--- config.mk ---
export PLATFORM = ihp-sg13g2
export DESIGN_NAME = dcache_controller
export DESIGN_NICKNAME = d
export VERILOG_FILES = /design/src/rtl/dcache_controller.sv
export SDC_FILE = /design/constraint.sdc
export NUM_CORES = 2
export LEC_CHECK = 0
export ABC_AREA = 1
export BUFFER_PORTS_ARGS = -buffer_cell sg13g2_buf_2
export CAP_MARGIN = 40
export CORE_MARGIN = 20
export CORE_UTILIZATION = 39
export CTS_CLUSTER_DIAMETER = 50
export CTS_CLUSTER_SIZE = 4
export DETAILED_ROUTE_END_ITERATION = 10
export SYNTH_ARGS = -nofsm -noshare
export SYNTH_HDL_FRONTEND = slang
export SYNTH_SLANG_ARGS = --single-unit
--- constraint.sdc ---
create_clock -name clk -period 1.9 [get_ports clk]
set_input_delay 0 -clock clk [delete_from_list [all_inputs] [get_ports clk]]
set_output_delay 0 -clock clk [all_outputs]
set_load 0.02 [all_outputs]
--- src/rtl/dcache_controller.sv ---
// Direct-mapped write-back/write-allocate data cache: 16 lines x 4 words, single memory port.
// Define DCACHE_STATS_EN to build the saturating hit/miss counters; otherwise both read 0.
module dcache_controller (
   input  logic         clk,
   input  logic         rst_n,
   input  logic         mem_read,
   input  logic         mem_write,
   input  logic [31:0]  cpu_addr,
   input  logic [31:0]  cpu_wdata,
   output logic [31:0]  cpu_rdata,
   output logic         cpu_stall,
   output logic         mem_rd_req,
   output logic         mem_wr_req,
   output logic [27:0]  mem_addr,
   output logic [127:0] mem_wdata,
   input  logic [127:0] mem_rdata,
   input  logic         mem_ack,
   output logic [15:0]  hit_count,
   output logic [15:0]  miss_count,
   output logic [1:0]   fsm_state
);

   typedef enum logic [1:0] {
      IDLE       = 2'd0,
      WRITE_BACK = 2'd1,
      ALLOCATE   = 2'd2
   } state_t;

   state_t state;

   logic [15:0]  valid;
   logic [15:0]  dirty;
   logic [23:0]  tag_mem  [16];
   logic [127:0] data_mem [16];

   logic [3:0]  index;
   logic [1:0]  word_sel;
   logic [6:0]  word_lsb;
   logic [23:0] addr_tag;
   logic        req;
   logic        hit;
   logic        wr_hit;
   logic        victim_dirty;
   logic        unused_addr_bits;

   assign index            = cpu_addr[7:4];
   assign word_sel         = cpu_addr[3:2];
   assign word_lsb         = {word_sel, 5'd0};
   assign addr_tag         = cpu_addr[31:8];
   assign unused_addr_bits = ^cpu_addr[1:0];

   assign req          = mem_read | mem_write;
   assign hit          = (state == IDLE) & req & valid[index] & (tag_mem[index] == addr_tag);
   assign wr_hit       = hit & mem_write;
   assign victim_dirty = valid[index] & dirty[index];

   // Read data is the pre-store word even when a store hits in the same cycle.
   assign cpu_rdata = hit ? data_mem[index][word_lsb +: 32] : 32'd0;
   assign cpu_stall = (state != IDLE) | (req & ~hit);
   assign fsm_state = state;

   always_ff @(posedge clk or negedge rst_n) begin
      if (!rst_n) begin
         state      <= IDLE;
         mem_rd_req <= 1'b0;
         mem_wr_req <= 1'b0;
         mem_addr   <= '0;
         mem_wdata  <= '0;
         valid      <= '0;
         dirty      <= '0;
      end else begin
         case (state)
            IDLE: begin
               if (req && !hit) begin
                  if (victim_dirty) begin
                     state      <= WRITE_BACK;
                     mem_wr_req <= 1'b1;
                     mem_addr   <= {tag_mem[index], index};
                     mem_wdata  <= data_mem[index];
                  end else begin
                     state      <= ALLOCATE;
                     mem_rd_req <= 1'b1;
                     mem_addr   <= cpu_addr[31:4];
                  end
               end else if (wr_hit) begin
                  dirty[index] <= 1'b1;
               end
            end
            WRITE_BACK: begin
               if (mem_ack) begin
                  state      <= ALLOCATE;
                  mem_wr_req <= 1'b0;
                  mem_rd_req <= 1'b1;
                  mem_addr   <= cpu_addr[31:4];
               end
            end
            ALLOCATE: begin
               if (mem_ack) begin
                  state        <= IDLE;
                  mem_rd_req   <= 1'b0;
                  valid[index] <= 1'b1;
                  dirty[index] <= 1'b0;
               end
            end
            default: begin
               state      <= IDLE;
               mem_rd_req <= 1'b0;
               mem_wr_req <= 1'b0;
            end
         endcase
      end
   end

   // Tag and data storage carry no reset; the valid bits qualify them.
   always_ff @(posedge clk) begin
      if (wr_hit) begin
         data_mem[index][word_lsb +: 32] <= cpu_wdata;
      end else if (state == ALLOCATE && mem_ack) begin
         data_mem[index] <= mem_rdata;
         tag_mem[index]  <= addr_tag;
      end
   end

`ifdef DCACHE_STATS_EN
   always_ff @(posedge clk or negedge rst_n) begin
      if (!rst_n) begin
         hit_count  <= '0;
         miss_count <= '0;
      end else begin
         if (hit && hit_count != 16'hFFFF) begin
            hit_count <= hit_count + 16'd1;
         end
         if (state == IDLE && req && !hit && miss_count != 16'hFFFF) begin
            miss_count <= miss_count + 16'd1;
         end
      end
   end
`else
   assign hit_count  = 16'd0;
   assign miss_count = 16'd0;
`endif

endmodule

==> impl_metrics.ini <==
[yosys]
synth_top_area_share_pct = 48.5
mappedNetlistArea_sq_um = 265000
ys_ff_latch = 2624
syn_avg_cell_area_sq_um = 18.1
ys_types = 36
synth_top_area_cell = dfrbpq_1
seq_area_frac_synth_pct = 48.5
ys.warnings.count = 1
synth_flop_cell = dfrbpq_1
yosys-top-cells-area = dfrbpq_1 (49%), nand2_2 (20%), buf_16 (6.4%), nand2_1 (6.2%), a22oi_1 (4.3%)
synth_common_cells = nand2_2 (4863), dfrbpq_1 (2624), nand2_1 (2276), a22oi_1 (1044), a21oi_1 (684)
yosysMostFrequentCell = nand2_2
syn_inst = 14700

[timing]
fin_crit_ns = 2.87
hold_viol = 0
finalMaxSlewViolations = 0
period_share_pct = 151
max_slew_margin_pct = 79.4
timing.fmax_ghz = 0.348
fin_skew_ns = 0.0392
tightestPinTransition_ns = 0.517
finalSetupViolCount = 2463
rsz0062_at_grt = yes
fanout_violations = 4
fin_ws_ns = -0.972

[die]
start_util_pct = 39.2
core_area_sq_um = 676000
placement_rows = 217
die_y_microns = 864
die_w_microns = 864
taps = 0
die_area_sq_um = 747000
ios = 422

[global_route]
grt_antenna_before_repair = 22
grt_max_degree = 17
grt_util_metal4_pct = 1.23
busiest_layer = Metal2
use_metal2_pct = 28.5
grt_pass1_wl_microns = 1050000
metal3_usage_pct = 21.0
grt_usage_pct = 12.5
grt_pass1_vias = 120000
overflow = 0

[finish]
final_util_pct = 52.8
final_cells = 20700
nets = 20800
area_growth_pct = 34.6
drive_gt1_share_pct = 40.8

[place]
place_inst = 19300
gp_congestion = 0.540
place_hpwl_microns = 569000
port-buffer-count = 387
pre_cts_ws_ns = -1.19

[pwr]
power.density_nw_per_um2 = 657
vdd_drop_max_uv = 30500
swShare_pct = 21.9
p_leak_nw = 23600
internal_power_mw = 183
clkPwrFrac_pct = 40.1
pwr-share-comb_pct = 15.7
seq_power_share_pct = 44.2
p_total_mw = 234
p_switching_mw = 51.3

[detailed_routing]
wl_microns = 751000
ant_nets = 0
drt_iter0_markers = 7972
dr_total_vias = 119000
drc = 0
viasPerCell = 5.78
first_pass_iters = 5
wl_per_cell_microns = 36.3

[clock_network]
clock-sinks = 2624
cts_root_buf = buf_16
htree_levels = 7
worstSkewPairLatency_ns = 0.58
numCtsBuffers = 869
clock_path_buffers = 5
clk_pin_slew_ns = 0.02
cts_tree = built

[critical_path]
required_ns = 1.90
worstSetupStartpointType = input port
crit_fanout = 8
crit_arrival_ns = 2.87
end_kind = primary output
critical_path_class = input port to primary output

[run]
max_cap_violations = 0

[status]
status = complete, but fails checks
violations = fanout limit, setup timing

[hold_path]
hold_path_class = input port to register
repair_timing:
action                                  CTS  global route
gates cloned                              0             0
resized for setup                       559           337
setup buffers                           141           116
setup endpoints to repair              2486          2632
endpoints found under the hold margin  2352            65
hold buffers                            213            10
pin swaps                                62            68
per-layer routing:
| layer | vias to the layer above | wire (microns) | part of all wire (%) |
|---|---|---|---|
| Metal5 | - | 3260 | 0.43 |
| Metal4 | 181 | 47300 | 6.3 |
| Metal3 | 4143 | 340000 | 45 |
| Metal2 | 55900 | 360000 | 48 |
| Metal1 | 59300 | - | - |
per-stage QoR:
step	instance area, sq um	setup TNS [ns]	hold WS [ns]
floorplan	283000	-131.75	0.0970
global placement	301000	-2237.21	0.259
detailed placement	301000	-2297.45	0.258
CTS	353000	-1117.99	0.00169
global route	357000	-1548.98	0.00190
finish	357000	-1101.82	0.198
kinds of logic (layout without fill, tap and decap cells):
kind of cell,after synthesis,count (layout),share of synthesized area [%]
xor+xnor,5,5,0.0274
flops,2624,2624,48.5
other cells,2,2477,0.00548
compound gates,2297,2297,8.68
mux,128,128,0.876
simple gates,7910,7910,29.0
buf+inv,1701,5227,12.9
power by group through the flow:
| stage | Clock, mW | Sequential, mW | Combinational [mW] |
|---|---|---|---|
| 4_1_cts | 93.6 | 103 | 36.1 |
| 6_report | 93.9 | 104 | 36.8 |
| 3_5_place_dp | 0 | 104 | 34.8 |
| 2_1_floorplan | 0 | 103 | 21.1 |
| 3_3_place_gp | 0 | 104 | 34.2 |
| 5_1_grt | 96.3 | 105 | 39.7 |
state kept, by name, indices dropped and copies added, names as in the netlist:
| signal | cells |
|---|---|
| mem_wr_req | 1 |
| valid | 16 |
| tag_mem | 384 |
| mem_wdata | 128 |
| fsm_state | 2 |
| mem_rd_req | 1 |
| data_mem | 2048 |
| mem_addr | 28 |
| dirty | 16 |
worst paths after layout:
check / slack [ns] / startpoint / to / cells past startpoint
setup / recovery: -0.97 / cpu_addr[4] / cpu_rdata[31] / 16
hold / removal: 0.20 / cpu_addr[28] / tag_mem[9][20]$_DFFE_PP_ / 5
setup reg to reg: -0.62 / tag_mem[15][5]$_DFFE_PP_ / data_mem[11][51]$_DFFE_PP_ / 24
hold reg to reg: 0.28 / valid[12]$_DFFE_PN0P_ / valid[12]$_DFFE_PN0P_ / 1
max in group asynchronous: 1.02 / rst_n / mem_addr[18]$_DFFE_PN0P_ / 5
min in group asynchronous: 0.43 / rst_n / mem_wdata[20]$_DFFE_PN0P_ / 3
cell usage in the layout (no fill, tap or decap), drive strengths merged, types with 34 or more instances in the layout:
cell type | synthesis | layout
nand2 | 7139 | 7139
buf | 1407 | 4661
dfrbpq | 2624 | 2624
tiehi | 1 | 2432
a22oi | 1044 | 1044
a21oi | 688 | 688
o21ai | 500 | 500
inv | 294 | 343
nor2 | 321 | 321
dlygate4sd3 | 0 | 223
nand3 | 220 | 220
or4 | 128 | 128
mux2 | 128 | 128
nor3 | 34 | 34
worst max-delay path, cell delays in order:
cell	delay, ns
buf_2	0.17
inv_8	0.04
nor2_2	0.13
buf_8	0.14
buf_8	0.09
buf_1	0.09
buf_2	0.22
buf_2	0.25
buf_1	0.27
a22oi_1	0.13
a21oi_1	0.11
or4_1	0.31
a221oi_1	0.24
nor3_2	0.38
buf_2	0.18
buf_8	0.08
area by class of cell:
class / count / area, sq um
Antenna cell: 13 / 70.8
Clock buffer: 901 / 40900
Clock inverter: 49 / 294
Fill cell: 35600 / 319000
Inverter: 294 / 3510
Multi-Input combinational cell: 10300 / 104000
Sequential cell: 2624 / 129000
Tie cell: 2464 / 17900
Timing Repair Buffer: 3983 / 62000
Power figures use the tool's default switching activity.
